<file path="src/rtl/alu_pkg.sv">
// alu_pkg: shared definitions for the Execute-stage ALU sequencer.
//   - ifun encodings accepted on the request channel
//   - sequencer state enum
//   - condition-code bit positions and reset value ({OF,SF,ZF})
package alu_pkg;

   localparam logic [3:0] FUN_ADD = 4'd0;
   localparam logic [3:0] FUN_SUB = 4'd1;
   localparam logic [3:0] FUN_AND = 4'd2;
   localparam logic [3:0] FUN_XOR = 4'd3;

   typedef enum logic [1:0] {
      IDLE = 2'd0,
      NEG  = 2'd1,
      EXEC = 2'd2,
      RESP = 2'd3
   } state_t;

   localparam int CC_ZF = 0;
   localparam int CC_SF = 1;
   localparam int CC_OF = 2;

   localparam logic [2:0] CC_RST_VAL = 3'b001;

endpackage

</file>
<file path="src/rtl/alu_seq_ctrl.sv">
// alu_seq_ctrl: sequences one ALU op per request through the shared
// ripple adder (carry-in tied 0), owns the condition-code register and
// returns the result on a valid/ready response channel.
//
// Ports:
//   clk, rst_n                 clock, synchronous active-low reset
//   req_valid/req_ready        request handshake (ready only in IDLE)
//   req_fun/req_a/req_b        ifun and operands
//   req_set_cc                 write cc when the op completes
//   rsp_valid/rsp_ready        response handshake
//   rsp_result/rsp_err         result, illegal-ifun flag
//   cc                         {OF,SF,ZF}
//   add_a/add_b                shared adder operands (0 when unused)
//   add_out/add_cf             shared adder sum and {OF,SF,ZF}
//
// state | meaning
// ------+-----------------------------------------------------------
// IDLE  | ready for a request; adder idle
// NEG   | SUB only: adder forms ~b + 1
// EXEC  | adder (or local logic) forms the result; registered on exit
// RESP  | response held until rsp_ready
module alu_seq_ctrl
   import alu_pkg::*;
#(
   parameter int         W      = 64,
   parameter logic [2:0] CC_RST = CC_RST_VAL
) (
   input  logic         clk,
   input  logic         rst_n,
   input  logic         req_valid,
   output logic         req_ready,
   input  logic [3:0]   req_fun,
   input  logic [W-1:0] req_a,
   input  logic [W-1:0] req_b,
   input  logic         req_set_cc,
   output logic         rsp_valid,
   input  logic         rsp_ready,
   output logic [W-1:0] rsp_result,
   output logic         rsp_err,
   output logic [2:0]   cc,
   output logic [W-1:0] add_a,
   output logic [W-1:0] add_b,
   input  logic [W-1:0] add_out,
   input  logic [2:0]   add_cf
);

   state_t         state;
   logic [3:0]     fun_q;
   logic [W-1:0]   a_q;
   logic [W-1:0]   b_q;
   logic           set_cc_q;

   logic [W-1:0]   exec_res;
   logic [2:0]     exec_flags;
   logic           exec_err;

   // Result and flags as seen during EXEC.
   always_comb begin
      exec_res   = '0;
      exec_flags = '0;
      exec_err   = 1'b0;
      case (fun_q)
         FUN_ADD: begin
            exec_res   = add_out;
            exec_flags = add_cf;
         end
         FUN_SUB: begin
            exec_res          = add_out;
            exec_flags[CC_ZF] = add_cf[CC_ZF];
            exec_flags[CC_SF] = add_cf[CC_SF];
            // The adder's OF is wrong when b is the most negative value
            // (its negation wraps), so derive OF from the a - b signs.
            exec_flags[CC_OF] = (a_q[W-1] != b_q[W-1]) && (add_out[W-1] != a_q[W-1]);
         end
         FUN_AND, FUN_XOR: begin
            exec_res          = (fun_q == FUN_AND) ? (a_q & b_q) : (a_q ^ b_q);
            exec_flags[CC_ZF] = (exec_res == '0);
            exec_flags[CC_SF] = exec_res[W-1];
         end
         default: exec_err = 1'b1;
      endcase
   end

   always_ff @(posedge clk) begin
      if (!rst_n) begin
         state      <= IDLE;
         req_ready  <= 1'b1;
         rsp_valid  <= 1'b0;
         rsp_err    <= 1'b0;
         rsp_result <= '0;
         cc         <= CC_RST;
         add_a      <= '0;
         add_b      <= '0;
         fun_q      <= '0;
         a_q        <= '0;
         b_q        <= '0;
         set_cc_q   <= 1'b0;
      end else begin
         case (state)
            IDLE: begin
               if (req_valid) begin
                  fun_q     <= req_fun;
                  a_q       <= req_a;
                  b_q       <= req_b;
                  set_cc_q  <= req_set_cc;
                  req_ready <= 1'b0;
                  if (req_fun == FUN_SUB) begin
                     state <= NEG;
                     add_a <= ~req_b;
                     add_b <= {{(W-1){1'b0}}, 1'b1};
                  end else begin
                     state <= EXEC;
                     if (req_fun == FUN_ADD) begin
                        add_a <= req_a;
                        add_b <= req_b;
                     end else begin
                        add_a <= '0;
                        add_b <= '0;
                     end
                  end
               end
            end
            NEG: begin
               // add_b doubles as the negated-b register for the add pass.
               add_a <= a_q;
               add_b <= add_out;
               state <= EXEC;
            end
            EXEC: begin
               rsp_result <= exec_res;
               rsp_err    <= exec_err;
               rsp_valid  <= 1'b1;
               if (set_cc_q && !exec_err) begin
                  cc <= exec_flags;
               end
               add_a <= '0;
               add_b <= '0;
               state <= RESP;
            end
            RESP: begin
               if (rsp_ready) begin
                  rsp_valid <= 1'b0;
                  req_ready <= 1'b1;
                  state     <= IDLE;
               end
            end
            default: state <= IDLE;
         endcase
      end
   end

endmodule
</file>
<file path="config.mk">
export PLATFORM = ihp-sg13g2
export DESIGN_NAME = alu_seq_ctrl
export DESIGN_NICKNAME = d
export VERILOG_FILES = /design/src/rtl/alu_pkg.sv /design/src/rtl/alu_seq_ctrl.sv
export SDC_FILE = /design/constraint.sdc
export NUM_CORES = 1
export LEC_CHECK = 0
export BUFFER_PORTS_ARGS = -buffer_cell sg13g2_buf_4
export CORE_MARGIN = 24
export CORE_UTILIZATION = 40
export CTS_CLUSTER_SIZE = 4
export DETAILED_ROUTE_END_ITERATION = 12
export PLACE_DENSITY_LB_ADDON = 0.12
export RECOVER_POWER = 50
export SLEW_MARGIN = 20
export SYNTH_ARGS = -nofsm -noshare
export SYNTH_HDL_FRONTEND = slang
export SYNTH_SLANG_ARGS = --single-unit
</file>
<file path="constraint.sdc">
create_clock -name clk -period 2 [get_ports clk]
set_clock_uncertainty 0.1 [all_clocks]
set_input_delay 0.2 -clock clk [delete_from_list [all_inputs] [get_ports clk]]
set_output_delay 0.2 -clock clk [all_outputs]
set_load 0.02 [all_outputs]
</file>
==> results of run 1 <==
==> worst min-delay path by stage <==
stage / endpoint / slack [ns] / depth (start not counted) / from
global route: b_q[8] / 0.003 / 3 / req_b[8]
global placement: rsp_valid / 0.20 / 2 / rsp_valid
detailed placement: rsp_valid / 0.22 / 2 / rsp_valid
floorplan: add_a[0] / 0.22 / 2 / req_a[0]
finish: a_q[10] / 0.04 / 3 / req_a[10]
CTS: b_q[42] / 0.0001 / 3 / req_b[42]
==> metal layers <==
metal   vias up  share of wire (%)  GRT usage (%)
Metal2     8880                 49           28.3
Metal5        -               0.15         0.0462
Metal1     9651                  -              -
Metal4       20                3.8          0.226
Metal3      554                 47           20.5
==> report_power, final <==
part           internal [W]  total, W  switching [W]
Clock               0.00816    0.0111        0.00296
Combinational       0.00123   0.00267        0.00144
Sequential          0.00954   0.00982       0.000275
==> registers in the layout, indices dropped and copies added, names as in the netlist <==
register,flops
fun_q,4
b_q,64
cc,3
set_cc_q,1
rsp_err,1
rsp_result,64
req_ready,1
add_b,64
add_a,64
a_q,64
rsp_valid,1
state,2
==> worst max-delay path, cell delays in order <==
cell and delay (ns):
dlygate4sd3_1 0.36, buf_4 0.09, nor3_2 0.13, nand3_1 0.16, nor2_2 0.09, buf_8 0.11
buf_4 0.13, buf_4 0.13, buf_1 0.10, a21oi_1 0.08, nor2_1 0.07, dlygate4sd3_1 0.37
==> cells by family after synthesis <==
kind of cell	count (synthesis)	synth area share [%]
DFF	333	46.5
muxes	120	6.21
xor gates and xnor gates	100	4.14
buffers and inverters	333	8.03
other	1	0.0207
and+or+nand+nor	716	17.2
AOI/OAI and AO/OA	647	17.9
==> placed cells by master (no fill, tap or decap), types with 2 or more instances in the layout <==
cell type      Yosys  final
a22oi_1          169    169
inv_1             41     42
nor2b_1           50     51
a21oi_1          133    133
buf_4              9    212
nor4_1            12     12
nand2_1          260    261
buf_8              9     11
nor2_1            56     55
nor3_1             6      5
nand3_1           14     14
o21ai_1          323    323
xor2_1            57     57
dlygate4sd3_1      0    152
xnor2_1           43     43
buf_16             3    113
or2_1             18     18
dfrbpq_1         333    333
nor4_2             2      2
nor3_2             1      2
nand4_1           14     14
mux2_1           120    120
a221oi_1          21     21
buf_1            189    468
nand2b_1          10     10
and2_1           266    266
buf_2             82     29
tiehi              1    333
==> through the flow <==
step / hold WS [ns] / instance area [um2] / worst slack (ns)
after detailed placement: 0.221 / 43400 / 0.214
final: 0.0438 / 49500 / 0.114
after CTS: 0.000136 / 50800 / 0.0139
after global routing: 0.00273 / 49500 / 0.0133
after global placement: 0.202 / 43400 / 0.290
after floorplan: 0.222 / 37500 / 0.576
==> layout make-up <==
type / count / area share, %
clock buffer: 113 / 10.3
multi-input combinational: 1583 / 32.2
clock inverter: 2 / 0.0256
timing repair buffer: 872 / 19.1
tie: 333 / 4.88
sequential: 333 / 32.9
inverter: 41 / 0.451
==> what timing repair did <==
| action | 4_1_cts | 5_1_grt |
|---|---|---|
| setup buffers | 0 | 1 |
| setup endpoints to repair | 0 | 33 |
| hold buffers | 142 | 10 |
| endpoints found under the hold margin | 146 | 12 |
| gates resized for setup | 0 | 18 |
==> flow_summary.json, run 1 <==
{
  "drv_slew": 0,
  "grt_pass1_vias": 19400,
  "post_drt_wl_per_cell_um": 33.8,
  "cts-buffers-inserted": 101,
  "synth-seq-cells": 333,
  "fin_tns_setup_ns": 0,
  "wl_metal3_mm": 52.1,
  "antenna_found_initial": 0,
  "row_count": 77,
  "violations": "fanout limit",
  "grtUsageTotal_pct": 12.1,
  "yosysWarnings": 1,
  "fmax_mhz": 530,
  "synth_ff_type": "dfrbpq_1",
  "period_needed_ns": 1.89,
  "max-vdd-ir-drop_mv": 18.8,
  "synth.area.top_cells": "dfrbpq_1 46%, o21ai_1 8.4%, and2_1 6.9%, mux2_1 6.2%, nand2_1 5.4%",
  "tightest_slew_ns": 0.357,
  "seqCellArea_um2": 16300,
  "cts_tree": "done",
  "syn2layout_area_growth_pct": 41.1,
  "overflow": 0,
  "ys_seq_area_share_pct": 46.5,
  "synthesis.instances": 2250,
  "max_cap_violations": 0,
  "portBuffers": 401,
  "die_area_um2": 118000,
  "fp.dieH_um": 344,
  "io_pins": 402,
  "wl_mm": 111,
  "required_ns": 2.12,
  "synth_top_cell_by_area": "dfrbpq_1",
  "grt_pass1_wl_mm": 159,
  "die-width_um": 344,
  "cp_max_fo": 8,
  "dp_hpwl_mm": 90.5,
  "wl_metal2_mm": 54.4,
  "endpoint_kind": "register",
  "setup_viol": 0,
  "start_util_pct": 40.7,
  "cts.clk_slew.worst_paths_ns": 0.02,
  "power_density_nw_per_um2": 477,
  "synth_area_um2": 35100,
  "startpoint": "req_fun[3]",
  "maxSlewHeadroom_pct": 85.7,
  "cts_root_buf": "buf_16",
  "stdcell_count": 3277,
  "syn_area_per_cell_um2": 15.6,
  "viasPerCell": 5.83,
  "ctsLongestPathBuffers": 3,
  "numPlacedInstances": 3009,
  "rsz0062_at_grt": "false",
  "r2r_cells": 11,
  "drv_fanout": 1,
  "ys_top_cells_by_count": "333 x dfrbpq_1, 323 x o21ai_1, 266 x and2_1",
  "final_nets": 3469,
  "first_iter_violations": 984,
  "gp_congestion": 0.564,
  "worstSetupPathType": "in -> reg",
  "period_share_pct": 94.3,
  "post-route-drc-count": 0,
  "drive_gt1_share_pct": 11.4,
  "multi_input_area_um2": 16000,
  "ys_types": 34,
  "wl_metal4_mm": 4.22,
  "hp-class": "in -> reg",
  "power.total_w": 0.0236,
  "antenna_cells_inserted": 0,
  "dr.pass1.iters": 5,
  "post-synth-top-count-cell": "dfrbpq_1",
  "finish.utilization_pct": 57.5,
  "cts_max_level": 4,
  "reg2reg_from": "state[0]",
  "r2r_end": "add_a[18]",
  "grt_max_degree": 17,
  "p_leak_nw": 2670,
  "cts_num_sinks": 333,
  "finalHoldViolCount": 0,
  "arrival_ns": 2.01,
  "tap_cells": 0,
  "vias": 19100,
  "clock_latency_ns": 0.34,
  "fillCellCount": 4670,
  "cp-endpoint": "add_a[58]",
  "yosysTopAreaCellShare_pct": 46.5,
  "r2r_setup_slack_ns": 0.11,
  "crit_path_start_kind": "primary input",
  "status": "complete, but fails checks",
  "core_um2": 86200,
  "ant_nets": 0
}
No activity file was read; power rests on OpenSTA's default activity.
==> run 2: changes to the inputs <==
--- a/config.mk
+++ b/config.mk
@@ -12,6 +12,7 @@
 export DETAILED_ROUTE_END_ITERATION = 12
 export PLACE_DENSITY_LB_ADDON = 0.12
 export RECOVER_POWER = 50
+export SETUP_SLACK_MARGIN = 0.4
 export SLEW_MARGIN = 20
 export SYNTH_ARGS = -nofsm -noshare
 export SYNTH_HDL_FRONTEND = slang
==> run 2 against run 1 <==
The run still ends with fanout limit unresolved. Sequential share of layout area about the same. First-iteration DRC count is 1.3% higher. Register-to-register slack better by 0.24 ns. Combinational power is essentially flat. Cell count down 0.37%. Largest cell class unchanged. Highest routed layer unchanged.
==> flow_summary.json, run 2 (synthesis results as in run 1) <==
{
  "status": "complete, but fails checks",
  "violations": "fanout limit",
  "worstSetupPathType": "in -> reg",
  "setup_viol": 0,
  "final_nets": 3457,
  "required_ns": 2.11,
  "core_um2": 86200,
  "drv_fanout": 1,
  "path_buf_inv": 4,
  "crit_top_cell": "buf_1",
  "grtUsageTotal_pct": 12.1,
  "cts_tree": "done",
  "slowest_delay_ns": 0.36,
  "io_pins": 402,
  "cp_max_fo": 8,
  "cp_top_family": "buffers and inverters",
  "fin_area_um2": 49600,
  "startpoint": "req_fun[3]",
  "portBuffers": 401,
  "crit_slowest_cell": "dlygate4sd3_1",
  "place_area_um2": 43400,
  "hp-class": "in -> reg",
  "post-route-drc-count": 0,
  "holdWs_ns": 0.0497,
  "post_drt_wl_per_cell_um": 34.0,
  "cts_root_buf": "buf_16",
  "max-vdd-ir-drop_mv": 18.9,
  "hold_start": "req_fun[1]",
  "cts_num_sinks": 333,
  "drive_gt1_share_pct": 13.5,
  "fp.dieH_um": 344,
  "dr.pass1.iters": 5,
  "endpoint_kind": "register",
  "antenna_found_initial": 0,
  "drv_slew": 0,
  "path_cells": "dlygate4sd3_1, buf_1, nor3_1, nand4_1, buf_1, buf_1, o21ai_1, a21oi_1, nor2_1",
  "clock_latency_ns": 0.34,
  "ant_nets": 0,
  "start_util_pct": 40.7,
  "tightest_slew_ns": 0.301,
  "reg2reg_from": "state[0]",
  "cts_max_level": 4,
  "mostFrequentLayoutCells": "429 x buf_1, 333 x tiehi, 323 x o21ai_1",
  "gp_congestion": 0.564,
  "maxSlewHeadroom_pct": 88.0,
  "final_common_cell": "buf_1",
  "dp_hpwl_mm": 90.5,
  "max_cap_violations": 0,
  "tap_cells": 0,
  "fmax_mhz": 601,
  "ctsLongestPathBuffers": 3,
  "wl_mm": 111,
  "stdcell_count": 3265,
  "crit_path_start_kind": "primary input",
  "die_area_um2": 118000,
  "antenna_cells_inserted": 0,
  "power.total_w": 0.0236,
  "grt_max_degree": 17,
  "syn2layout_area_growth_pct": 41.2,
  "overflow": 0,
  "period_needed_ns": 1.66,
  "numPlacedInstances": 3009,
  "die-width_um": 344,
  "power_density_nw_per_um2": 476,
  "grt_pass1_wl_mm": 158,
  "p_leak_nw": 2670,
  "vias": 19100,
  "finalHoldViolCount": 0,
  "first_iter_violations": 997,
  "row_count": 77,
  "cts-buffers-inserted": 101,
  "cts.clk_slew.worst_paths_ns": 0.02,
  "rsz0062_at_grt": "true",
  "grt_pass1_vias": 19400,
  "viasPerCell": 5.84,
  "arrival_ns": 1.78,
  "period_share_pct": 83.2,
  "fin_tns_setup_ns": 0
}
run 2: cell count changes in the layout (fill, tap and decap cells not counted), moves of 12 or more:
cell,previous run,this run
buf_1,468,429
dlygate4sd3_1,152,132
buf_2,29,62
dfrbpq_1,333,321
dfrbpq_2,0,12
run 2: final timing paths:
| check | end | slack, ns | cells past startpoint |
|---|---|---|---|
| worst max-delay path | add_a[28] | 0.34 | 9 |
| worst min-delay path | fun_q[1] | 0.05 | 3 |
| worst max register to register | b_q[24] | 0.35 | 8 |
| worst min register to register | rsp_valid | 0.22 | 2 |
run 2: area by class of cell:
type	instances	area [um2]
multi-input cells	1583	16000
inverters	41	223
clock inverters	2	12.7
clock buffers	113	5130
tie cells	333	2420
repair buffers	860	9430
fillers	4681	36600
flip-flops and latches	333	16300
run 2: worst min-delay path: cells and delay by family:
family	cells	cell delay [ns]
buffers and inverters	1	0.07
multiplexers	1	0.11
AND/OR/NAND/NOR	1	0.07
run 2: metal layers:
metal	global-route usage, %	up-vias	share of wire [%]	wire length (um)
Metal2	28.2	8901	49	54700
Metal1	-	9616	-	-
Metal5	0.0462	-	0.17	184
Metal3	20.5	522	47	52100
Metal4	0.204	16	3.5	3910
run 2: timing repair:
action                     4_1_cts  5_1_grt
gates resized for setup         31       67
hold buffers                   125        7
setup endpoints to repair      122      246
setup buffers                    2        7
hold endpoints to repair       146        9
pin swaps                        2       10
run 2: power breakdown:
group	switching (W)	internal (W)	total (W)
clock	0.00295	0.00816	0.0111
sequential	0.000276	0.00955	0.00983
combinational	0.00145	0.00121	0.00266
total	0.00468	0.0189	0.0236
run 2: stage by stage:
step | utilization, % | setup slack (ns)
after floorplan | - | 0.576
after global placement | 50.3 | 0.290
after detailed placement | 50.3 | 0.214
after CTS | 58.8 | 0.377
after global routing | 57.5 | 0.205
final | 57.5 | 0.336
==> run 3: changes to the inputs <==
==> constraint.sdc (replaced) <==
create_clock -name clk -period 1.71 [get_ports clk]
set_clock_uncertainty 0.1 [all_clocks]
set_input_delay 0.171 -clock clk [delete_from_list [all_inputs] [get_ports clk]]
set_output_delay 0.171 -clock clk [all_outputs]
set_load 0.02 [all_outputs]
==> run 3 against run 2 <==
The flow still finishes with violations (fanout limit). Cell count grew 5.7%. Via count grew 4.8%. Critical path depth grew 1. Utilization grew 7.1 points. Cell area grew 12%. Power grew 21%.
==> flow_summary.json, run 3 (synthesis results as in run 1) <==
{
  "drv_fanout": 1,
  "setup_viol": 0,
  "r2r_end": "cc[0]",
  "r2r_cells": 10,
  "vias": 20000,
  "slowest_delay_ns": 0.19,
  "tap_cells": 0,
  "first_iter_violations": 1186,
  "status": "complete, but fails checks",
  "reg2reg_from": "fun_q[2]",
  "cts.clk_slew.worst_paths_ns": 0.02,
  "final_common_cell": "buf_1",
  "dr.pass1.iters": 4,
  "grt_max_degree": 17,
  "path_cells": "or2_1, nor2_2, buf_1, buf_2, buf_8, xnor2_1, a22oi_1, and4_2, nand4_1, o21ai_1",
  "wl_metal2_mm": 57.7,
  "hp-class": "in -> reg",
  "portBuffers": 401,
  "required_ns": 1.81,
  "grt_pass1_wl_mm": 161,
  "post_drt_wl_per_cell_um": 33.5,
  "dp_slack_ns": -0.0489,
  "r2r_setup_slack_ns": 0.12,
  "max_cap_violations": 0,
  "dp_hpwl_mm": 90.3,
  "cts_root_buf": "buf_16",
  "period_share_pct": 93.3,
  "viasPerCell": 5.79,
  "fmax_mhz": 627,
  "fin_area_um2": 55700,
  "syn2layout_area_growth_pct": 58.7,
  "finalHoldViolCount": 0,
  "wl_metal3_mm": 53.3,
  "endpoint_kind": "register",
  "rsz0062_at_grt": "true",
  "die_area_um2": 118000,
  "cp_max_fo": 8,
  "power_density_nw_per_um2": 513,
  "fillCellCount": 4193,
  "drv_slew": 0,
  "gp_congestion": 0.559,
  "cts_tree": "done",
  "start_util_pct": 40.7,
  "drive_gt1_share_pct": 18.9,
  "worstSetupPathType": "reg -> reg",
  "cts-buffers-inserted": 101,
  "crit_slowest_cell": "and4_2",
  "startpoint": "fun_q[2]",
  "maxSlewHeadroom_pct": 89.9,
  "cp-endpoint": "cc[0]",
  "row_count": 77,
  "core_um2": 86200,
  "clock_latency_ns": 0.33,
  "place_area_um2": 44000,
  "cts_max_level": 4,
  "io_pins": 402,
  "fp.dieH_um": 344,
  "crit_path_start_kind": "register",
  "final_nets": 3640,
  "tightest_slew_ns": 0.254,
  "grtUsageTotal_pct": 12.2,
  "wl_mm": 116,
  "path_buf_inv": 3,
  "cts_num_sinks": 333,
  "die-width_um": 344,
  "max-vdd-ir-drop_mv": 22.2,
  "grt_pass1_vias": 20100,
  "post-route-drc-count": 0,
  "cp_top_family": "simple AND/OR/NAND/NOR gates",
  "ctsLongestPathBuffers": 3,
  "overflow": 0,
  "antenna_found_initial": 0,
  "antenna_cells_inserted": 0,
  "mostFrequentLayoutCells": "441 x buf_1, 333 x tiehi, 323 x o21ai_1",
  "p_leak_nw": 2470,
  "arrival_ns": 1.69,
  "timing.final.ws_setup_ns": 0.115,
  "period_needed_ns": 1.59,
  "violations": "fanout limit",
  "wl_metal4_mm": 4.57,
  "ant_nets": 0,
  "cp.depth": 10
}
[run 3: power breakdown]
group / switching [W] / internal [W]
logic: 0.00197 / 0.00211
clock network: 0.00350 / 0.00958
registers: 0.000262 / 0.0112
[run 3: worst register-to-register path, delay by kind of cell, from the launching register on]
kind / cells / stage delay, ns
and+or+nand+nor: 4 / 0.58
xor gates and xnor gates: 1 / 0.09
DFF: 1 / 0.18
buffers and inverters: 3 / 0.29
AOI/OAI and AO/OA: 2 / 0.22
[run 3: area by class of cell]
class / count / area, um2 / area share [%]
tie: 333 / 2420 / 4.34
multi-input combinational: 1583 / 16300 / 29.3
clock buffer: 117 / 5150 / 9.26
inverter: 41 / 225 / 0.404
clock inverter: 2 / 12.7 / 0.0228
sequential: 333 / 16300 / 29.3
timing repair buffer: 1043 / 15200 / 27.3
[run 3: routing by layer]
layer	vias to the layer above	GRT usage, %	share of wire [%]
Metal2	9286	28.4	50
Metal3	665	20.8	46
Metal5	-	0	0.084
Metal4	6	0.463	4.0
Metal1	10000	-	-
[run 3: timing repair]
action	4_1_cts	5_1_grt
setup buffers	49	63
hold endpoints to repair	232	4
endpoints found under the setup margin	318	325
hold buffers	163	4
resized for setup	213	317
pin swaps	34	180
[run 3: how the worst min path moves through the flow]
stage,from,endpoint,slack (ns),cells after the start
global placement,rsp_valid,rsp_valid,0.20,2
finish,add_out[58],add_b[58],0.04,4
floorplan,req_a[0],add_a[0],0.19,2
detailed placement,rsp_valid,rsp_valid,0.20,2
global route,add_out[60],rsp_result[60],0.0002,4
CTS,add_out[20],rsp_result[20],0.00005,4
[run 3: through the flow]
stage,hold slack (ns),total power [W],TNS [ns],std cells,util (%)
global route,0.000218,0.0293,0,3452,64.6
finish,0.0428,0.0286,0,3452,64.6
global placement,0.203,0.0146,0,3054,51.1
CTS,0.0000459,0.0283,0,3385,62.3
floorplan,0.193,0.0132,0,2582,-
detailed placement,0.203,0.0146,-0.0489,3054,51.1
